[config.mk]
export PLATFORM = ihp-sg13g2
export DESIGN_NAME = mem_port_arbiter
export DESIGN_NICKNAME = d
export VERILOG_FILES = /design/src/rtl/mem_port_arbiter.sv
export SDC_FILE = /design/constraint.sdc
export NUM_CORES = 1
export LEC_CHECK = 0
export BUFFER_PORTS_ARGS = -buffer_cell sg13g2_buf_2
export CAP_MARGIN = 20
export CORE_UTILIZATION = 29
export CTS_BUF_LIST = sg13g2_buf_2 sg13g2_buf_4 sg13g2_buf_8
export DETAILED_ROUTE_END_ITERATION = 16
export MAX_ROUTING_LAYER = Metal4
export PLACE_DENSITY = 0.5
export SLEW_MARGIN = 25
export SYNTH_ARGS = -nofsm -noshare
export SYNTH_HDL_FRONTEND = slang
export SYNTH_SLANG_ARGS = --single-unit
[constraint.sdc]
create_clock -name clk -period 2.5 [get_ports clk]
set_input_delay 0.375 -clock clk [delete_from_list [all_inputs] [get_ports clk]]
set_output_delay 0.375 -clock clk [all_outputs]
set_load 0.1 [all_outputs]
[src/rtl/mem_port_arbiter.sv]
// Arbitrates the shared single-port SRAM between instruction fetch and load/store,
// sequencing each access through a multi-cycle read or write strobe FSM.
module mem_port_arbiter #(
    parameter int ACCESS_CYCLES = 2,
    parameter int SRAM_ADDR_W   = 18
) (
    input  logic                   clk,
    input  logic                   rst,
    input  logic                   if_req,
    input  logic [15:0]            if_addr,
    output logic [15:0]            if_data,
    output logic                   if_valid,
    input  logic                   mem_read,
    input  logic                   mem_write,
    input  logic [15:0]            mem_addr,
    input  logic [15:0]            mem_wdata,
    output logic [15:0]            mem_rdata,
    output logic                   mem_done,
    output logic                   stall_if,
    output logic                   stall_mem,
    output logic [SRAM_ADDR_W-1:0] sram_addr,
    output logic [15:0]            sram_dq_o,
    input  logic [15:0]            sram_dq_i,
    output logic                   sram_dq_oe,
    output logic                   sram_ce_n,
    output logic                   sram_oe_n,
    output logic                   sram_we_n
);

    typedef enum logic [2:0] {IDLE, READ, WR_SETUP, WR_PULSE, DONE} state_t;

    localparam logic [3:0] LAST_CNT = 4'(ACCESS_CYCLES - 1);

    state_t                 state_q, state_d;
    logic [3:0]             wait_cnt_q, wait_cnt_d;
    logic                   owner_q, owner_d;
    logic                   last_mem_q, last_mem_d;
    logic                   is_write_q, is_write_d;
    logic [SRAM_ADDR_W-1:0] sram_addr_q, sram_addr_d;
    logic [15:0]            sram_dq_q, sram_dq_d;
    logic [15:0]            if_data_q, if_data_d;
    logic [15:0]            mem_rdata_q, mem_rdata_d;
    logic                   if_valid_q, if_valid_d;
    logic                   mem_done_q, mem_done_d;

    logic mem_pending;
    logic grant_mem;

    assign mem_pending = mem_read | mem_write;
    // When both stages are waiting, the stage that did not own the last access wins.
    assign grant_mem   = mem_pending & (~if_req | ~last_mem_q);

    always_comb begin
        // NOTE: every signal gets a default before the case so no path leaves it unassigned (no latches).
        state_d     = state_q;
        wait_cnt_d  = wait_cnt_q;
        owner_d     = owner_q;
        last_mem_d  = last_mem_q;
        is_write_d  = is_write_q;
        sram_addr_d = sram_addr_q;
        sram_dq_d   = sram_dq_q;
        if_data_d   = if_data_q;
        mem_rdata_d = mem_rdata_q;
        if_valid_d  = 1'b0;
        mem_done_d  = 1'b0;
        sram_ce_n   = 1'b1;
        sram_oe_n   = 1'b1;
        sram_we_n   = 1'b1;
        sram_dq_oe  = 1'b0;

        unique case (state_q)
            IDLE: begin
                if (mem_pending || if_req) begin
                    owner_d     = grant_mem;
                    is_write_d  = grant_mem & mem_write;
                    sram_addr_d = grant_mem ? SRAM_ADDR_W'(mem_addr) : SRAM_ADDR_W'(if_addr);
                    sram_dq_d   = mem_wdata;
                    wait_cnt_d  = 4'd0;
                    state_d     = (grant_mem && mem_write) ? WR_SETUP : READ;
                end
            end
            READ: begin
                sram_ce_n = 1'b0;
                sram_oe_n = 1'b0;
                if (wait_cnt_q == LAST_CNT) begin
                    if (owner_q) begin
                        mem_rdata_d = sram_dq_i;
                        mem_done_d  = 1'b1;
                    end else begin
                        if_data_d  = sram_dq_i;
                        if_valid_d = 1'b1;
                    end
                    state_d = DONE;
                end else begin
                    wait_cnt_d = wait_cnt_q + 4'd1;
                end
            end
            WR_SETUP: begin
                sram_ce_n  = 1'b0;
                sram_dq_oe = 1'b1;
                wait_cnt_d = 4'd0;
                state_d    = WR_PULSE;
            end
            WR_PULSE: begin
                sram_ce_n  = 1'b0;
                sram_we_n  = 1'b0;
                sram_dq_oe = 1'b1;
                if (wait_cnt_q == LAST_CNT) begin
                    mem_done_d = 1'b1;
                    state_d    = DONE;
                end else begin
                    wait_cnt_d = wait_cnt_q + 4'd1;
                end
            end
            DONE: begin
                // Data hold cycle after a write keeps the bus driven past the we_n rise.
                sram_dq_oe = is_write_q;
                last_mem_d = owner_q;
                state_d    = IDLE;
            end
            default: state_d = IDLE;
        endcase
    end

    always_ff @(posedge clk) begin
        // NOTE: sequential state uses non-blocking assignments so all registers update together.
        if (rst) begin
            state_q     <= IDLE;
            wait_cnt_q  <= 4'd0;
            owner_q     <= 1'b0;
            last_mem_q  <= 1'b0;
            is_write_q  <= 1'b0;
            sram_addr_q <= '0;
            sram_dq_q   <= 16'h0000;
            if_data_q   <= 16'h0000;
            mem_rdata_q <= 16'h0000;
            if_valid_q  <= 1'b0;
            mem_done_q  <= 1'b0;
        end else begin
            state_q     <= state_d;
            wait_cnt_q  <= wait_cnt_d;
            owner_q     <= owner_d;
            last_mem_q  <= last_mem_d;
            is_write_q  <= is_write_d;
            sram_addr_q <= sram_addr_d;
            sram_dq_q   <= sram_dq_d;
            if_data_q   <= if_data_d;
            mem_rdata_q <= mem_rdata_d;
            if_valid_q  <= if_valid_d;
            mem_done_q  <= mem_done_d;
        end
    end

    assign sram_addr = sram_addr_q;
    assign sram_dq_o = sram_dq_q;
    assign if_data   = if_data_q;
    assign mem_rdata = mem_rdata_q;
    assign if_valid  = if_valid_q;
    assign mem_done  = mem_done_q;
    assign stall_if  = if_req & ~if_valid_q;
    assign stall_mem = mem_pending & ~mem_done_q;

endmodule

---- Word-level counts from Yosys, hierarchy flattened ----
Index checks and enable logic that the tools add are counted.
word-level totals
  register bits ........................... 78
  input port bits ......................... 69
  logic and storage cells ................. 63
cells by class
  add/subtract/negate cells ............... 1
  eq/ne operators ......................... 8
  multiplexer cells ....................... 17
  bitwise gates (word level) .............. 13
  reductions and logical operators ........ 13
operators by type and width
  kind                 count
  $mux 16              1
  $pmux 4 s3           1
  $pmux 3 s3           1
  $reduce_and 3->1     3
  $mux 4               2
  $mux 1               7
  $not 1->1            7
  $eq 3x2->1 const B   2
  $mux 3               2
  $reduce_or 3->1      2
  $add 4x1->4 const B  1
  $and 1x1->1          4
  $eq 4x1->1 const B   1
  $ne 2x2->1 const B   2
  $pmux 1 s2           2
  $reduce_and 2->1     2
  $reduce_or 2->1      2
  $eq 3x1->1 const B   1
  $eq 3x3->1 const B   1
  $logic_not 3->1      1
  $reduce_bool 3->1    1
  $mux 2               1
  $ne 2x1->1 const B   1
  $or 1x1->1           2
  other kinds (2)      2

---- Logic depth before layout (Yosys ltp) ----
Gate-level depths: netlist of run 1.
  depth in word-level cells ............... 7
  gate-level depth with buffers ........... 7
  mapped depth without buffers ............ 4

---- Least setup slack after synthesis of run 1 ----
Ideal clock, no wire load.
  kind .................................... in2out
  from .................................... input port mem_write
  to ...................................... output port stall_mem
  arrival time ............................ 1406 ps
  slack ................................... 719 ps
  stages .................................. 4
  path buffers ............................ 2
  cell sequence ........................... or2_1 > buf_1 > buf_1 > nor2b_1
on the way
  word-level cells in the longest chain between the ends .. 2
RTL lines
  element          line  text
  start, declared  14    input logic mem_write,
  $or 1x1->1       49    assign mem_pending = mem_read | mem_write;
  $and 1x1->1      161   assign stall_mem = mem_pending & ~mem_done_q;
  end, declared    20    output logic stall_mem,
No other way between the ends.

---- Final worst setup path of run 1 ----
  from .................................... register state_q[1]
  to ...................................... output port sram_dq_oe
on the way
  word-level cells in the longest chain between the ends .. 3
RTL lines
  element                           line  text
  start, declared                   34    state_t state_q, state_d;
  start signal, assigned            140   state_q <= state_d;
  $eq 3x2->1                        71    unique case (state_q)
  $reduce_or 2->1 (no source line)  n/a
  $pmux 1 s2 *                      71
  end, declared                     24    output logic sram_dq_oe,
Every way passes the cells marked *; elsewhere a longest branch is shown, timed or not.

==> results.yml, run 1 <==
yosys:
  synth_seq_cells: 76
  seq_area_frac_synth_pct: 57.4
  synth_compound_gate_area_share_pct: 18.2
  avgSynthCellArea_um2: 15.9
  synthSimpleGateAreaFrac_pct: 18.2
  syn_area_um2: 6490
  synthDistinctLibCells: 24
  syn_inst: 409
  synth-xor-area-share_pct: 0
  muxShareOfSynthArea_pct: 0
  ys_warn_count: 1
  synth_comb_area_leader: "simple AND/OR/NAND/NOR gates"
detailed_routing:
  wl_per_cell_um: 23.6
  drt_pass1_iterations: 4
  detail_route.vias_per_cell: 5.06
  drc_errors: 0
  drt_iter0_drc: 120
  wl_metal4_um: 32
  antenna_left: 0
  wl_metal2_um: 7410
  routed_wl_um: 15300
  vias: 3287
  routed-wl-metal3_um: 7880
clock_tree:
  cts_sinks: 76
  cts.repair.resized: 0
  postCtsSetupRepairBufs: 0
  clock-root-buffer: "buf_8"
  clkLatencyLatePin_ps: 230
  numCtsBuffers: 17
  cts_tree: "done"
  clk_pin_slew_ps: 30
  cts.htree.levels: 4
  clock_path_buffers: 2
  cts_hold_buf: 0
global_routing:
  grt_pass1_wl_um: 23600
  grt_pass1_vias: 3609
  grt_max_degree: 17
  track_usage_pct: 8.50
  grt_overflow: 0
  antenna_found_initial: 0
power:
  total_power_mw: 3.15
  vdd_drop_max_uv: 3840
  power_density_nw_per_um2: 361
  p_leak_nw: 860
setup_path:
  cp.arrival_ps: 1250
  cp.required_ps: 2120
  cp-end-kind: "output port"
  start_kind: "register"
  rr_worst_depth: 7
  crit_fanout: 7
  worst-setup-path-type: "register to output port"
timing:
  min_period_ps: 1620
  setup_viol: 0
  max_freq_mhz: 616
  hold_violations: 0
  rsz0062_at_grt: "false"
  holdWs_ps: 297
  final_max_slew_viol_count: 0
  period_share_pct: 64.9
  worst_pin_slew_ps: 246
  slew_headroom_pct: 90.2
  fin_skew_ps: 7.91
  setup-tns-final_ps: 0
  drv_fanout: 1
floorplanning:
  tap_cells: 0
  dieArea_um2: 34100
  die_x_um: 185
  start_util_pct: 29.5
  rows: 39
  ios: 143
  die_h_um: 185
  core-area_um2: 22000
placed_design:
  place_hpwl_um: 12700
  gp_congestion: 0.700
  portBuffers: 140
job:
  timing.max_cap.violations: 0
finish:
  area_delta_synth_final_pct: 34.3
  nets: 716
  drive_gt1_share_pct: 24.5
  diodes: 0
run_status:
  violations: "max-fanout violations"
  status: "finished with violations"
hold_path:
  min_path_type: "register to register"
  min_path_cells: 2
## placed cells by master (no fill, tap or decap)
cell type / Yosys / final
buf_1: 22 / 38
nand2b_1: 3 / 3
tielo: 1 / 2
nor4_1: 2 / 2
and3_1: 1 / 1
and4_1: 2 / 2
nand4_1: 2 / 2
nor2b_1: 5 / 5
a21oi_1: 104 / 104
or4_1: 1 / 1
and2_1: 5 / 5
o21ai_1: 26 / 26
buf_8: 1 / 17
nor3_1: 4 / 4
inv_1: 18 / 22
tiehi: 1 / 76
nor4_2: 1 / 1
nand2_1: 106 / 106
dfrbpq_1: 76 / 76
nand3_1: 5 / 5
buf_2: 12 / 140
nor2_1: 6 / 6
or2_1: 4 / 4
nor2b_2: 1 / 1
## power breakdown
| part | switching, mW | total [mW] | internal (mW) |
|---|---|---|---|
| registers | 0.0301 | 1.78 | 1.74 |
| logic | 0.420 | 0.544 | 0.123 |
| clock network | 0.328 | 0.827 | 0.499 |
## cell usage after synthesis
master	n	area share (%)
dfrbpq_1	76	57
nand3_1	5	0.70
nor2_1	6	0.67
nand2_1	106	12
o21ai_1	26	3.6
nor2b_1	5	0.70
inv_1	18	1.5
nor3_1	4	0.56
or4_1	1	0.22
and2_1	5	0.70
or2_1	4	0.56
nand2b_1	3	0.42
nor4_2	1	0.34
buf_8	1	0.36
a21oi_1	104	15
buf_1	22	2.5
and3_1	1	0.20
buf_2	12	1.7
and4_1	2	0.45
nand4_1	2	0.34
nor2b_2	1	0.20
tiehi	1	0.11
nor4_1	2	0.34
tielo	1	0.11
## layout make-up
class | count | area [µm²]
clock inverters | 4 | 21.8
tie cells | 78 | 566
clock buffers | 17 | 401
inverters | 18 | 98.0
fillers | 1432 | 13300
flip-flops and latches | 76 | 3720
repair buffers | 178 | 1550
multi-input cells | 278 | 2360
## flip-flops by register name, indices dropped and copies added, names as in the netlist
signal      cells
if_data        16
if_valid        1
is_write_q      1
last_mem_q      1
mem_done        1
mem_rdata      16
owner_q         1
sram_addr      16
sram_dq_o      16
state_q         3
wait_cnt_q      4
## critical path, cell delays in order, from the launching register on
cell and delay [ps]:
dfrbpq_1 210, buf_1 150, nor2_1 220, nand3_1 130, o21ai_1 70, buf_2 240
## metrics by stage
stage	utilization [%]	setup slack, ps	instance area (µm²)	std cells
global placement	37.7	955	8300	628
finish	39.6	876	8720	649
global route	39.6	751	8720	649
detailed placement	37.7	867	8300	628
floorplan	-	719	7040	485
CTS	39.6	866	8720	649
## path summary, 6_finish.rpt
path	endpoint	slack, ps	startpoint
hold / removal	if_data[0]	300	if_data[0]
setup reg to reg	mem_rdata[10]	1040	state_q[0]
hold reg to reg	if_data[0]	300	if_data[0]
setup / recovery	sram_dq_oe	880	state_q[1]
## logic make-up (layout without fill, tap and decap cells)
group / after synthesis / in the layout
other: 2 / 78
AND/OR/NAND/NOR: 148 / 148
AO/OA/AOI/OAI: 130 / 130
flip-flops: 76 / 76
buffers and inverters: 53 / 217
## per-layer routing
layer | share of wire [%] | track usage (%) | vias to the layer above
Metal1 | - | - | 1821
Metal2 | 48 | 13.2 | 1451
Metal3 | 51 | 11.4 | 15
Metal4 | 0.21 | 0 | 0
Metal5 | 0 | - | -
(Power assumes the default switching activity.)
==> run 2, diff against run 1 <==
==> constraint.sdc (replaced) <==
create_clock -name clk -period 1.6 [get_ports clk]
set_input_delay 0.24 -clock clk [delete_from_list [all_inputs] [get_ports clk]]
set_output_delay 0.24 -clock clk [all_outputs]
set_load 0.1 [all_outputs]
==> run 2 against run 1 <==
Net effect: the run still ends with max-fanout violations unresolved; clock-buffer cell count did not move; hold slack got worse by 110 ps; sequential power rose by 56%; critical path type unchanged; largest cell class unchanged; highest routed layer unchanged.
==> results.yml, run 2 (same netlist as run 1, synthesis figures left out) <==
job:
  timing.max_cap.violations: 0
clock_tree:
  cts_sinks: 76
  clkLatencyLatePin_ps: 230
  cts.repair.resized: 0
  cts_hold_buf: 0
  postCtsSetupRepairBufs: 0
  clock-root-buffer: "buf_8"
  clock_path_buffers: 2
  numCtsBuffers: 17
  clk_pin_slew_ps: 30
  cts_tree: "done"
  cts.htree.levels: 4
finish:
  area_delta_synth_final_pct: 35.1
  design_area_um2: 8770
  nFillCells: 1454
  final_common_cell: "buf_2"
  diodes: 0
  drive_gt1_share_pct: 24.9
  nets: 722
  final_cell_mix: "144 x buf_2, 106 x nand2_1, 104 x a21oi_1"
floorplanning:
  dieArea_um2: 34100
  start_util_pct: 29.5
  tap_cells: 0
  rows: 39
  die_x_um: 185
  core-area_um2: 22000
  die_h_um: 185
  ios: 143
setup_path:
  rr_startpoint: "wait_cnt_q[0]"
  start_kind: "register"
  reg2reg_slack_ps: 350
  endpoint: "sram_ce_n"
  cp-startpoint: "state_q[0]"
  r2r_end: "mem_rdata[11]"
  worst-setup-path-type: "register to output port"
  cp.required_ps: 1360
  crit_fanout: 7
  cp-end-kind: "output port"
  cp.arrival_ps: 1140
  rr_worst_depth: 5
global_routing:
  grt_overflow: 0
  track_usage_pct: 8.61
  grt_pass1_vias: 3577
  grt_pass1_wl_um: 24000
  antenna_found_initial: 0
  grt_max_degree: 17
placed_design:
  place_hpwl_um: 12900
  dpl_cell_area_um2: 8350
  portBuffers: 140
  gp_congestion: 0.697
timing:
  hold_violations: 0
  max_freq_mhz: 724
  worst_pin_slew_ps: 303
  setup-tns-final_ps: 0
  drv_fanout: 1
  rsz0062_at_grt: "false"
  final_max_slew_viol_count: 0
  setup_viol: 0
  fin_skew_ps: 5.03
  holdWs_ps: 183
  slew_headroom_pct: 87.9
  min_period_ps: 1380
  period_share_pct: 86.3
run_status:
  status: "finished with violations"
  violations: "max-fanout violations"
detailed_routing:
  vias: 3347
  wl_per_cell_um: 23.9
  detail_route.vias_per_cell: 5.11
  drc_errors: 0
  drt_iter0_drc: 119
  routed_wl_um: 15600
  drt_pass1_iterations: 4
  antenna_left: 0
hold_path:
  min_path_type: "primary input to register"
power:
  vdd_drop_max_uv: 6390
  power_density_nw_per_um2: 563
  p_leak_nw: 857
-- run 2: cell types whose count changed in the layout (fill, tap and decap cells not counted), sizes merged --
| cell | delta |
|---|---|
| buf | +6 |
-- run 2: area by class of cell --
class | count | area, µm² | area share (%)
clock buffer | 17 | 401 | 4.57
clock inverter | 4 | 21.8 | 0.248
inverter | 18 | 98.0 | 1.12
multi-input combinational | 278 | 2360 | 26.9
sequential | 76 | 3720 | 42.5
tie | 78 | 566 | 6.46
timing repair buffer | 184 | 1600 | 18.2
-- run 2: metal layers --
layer   wire length (µm)  track usage, %
Metal2              7620            14.1
Metal3              7910            11.0
Metal4               111               0
Metal5                 0               -
-- run 2: worst min-delay path by stage --
stage                          endpoint  slack (ps)     startpoint  cells past startpoint
after floorplan                if_valid         280        owner_q                      1
after global placement    mem_rdata[15]         280  mem_rdata[15]                      2
after detailed placement   sram_dq_o[3]         290   sram_dq_o[3]                      2
after CTS                  sram_dq_o[0]         170   mem_wdata[0]                      3
after global routing      sram_dq_o[12]         170  mem_wdata[12]                      3
final                      sram_dq_o[7]         180   mem_wdata[7]                      3
-- run 2: through the flow --
stage,total power [mW],util [%],instances,worst slack (ps)
2_1_floorplan,3.43,-,485,89.5
3_3_place_gp,3.66,37.9,634,383
3_5_place_dp,3.67,37.9,634,285
4_1_cts,4.98,39.8,655,199
5_1_grt,5.13,39.8,655,99.8
6_report,4.93,39.8,655,219
-- run 2: worst max-delay path: stages, from the launching register on --
cell and delay (ps):
dfrbpq_1 250, buf_1 130, nor2_1 90, buf_1 130
or2_1 100, buf_2 210
-- run 2: where the power goes --
group,total [mW],switching (mW),internal (mW)
Sequential,2.78,0.0495,2.73
Clock,1.30,0.516,0.780
Combinational,0.861,0.660,0.201
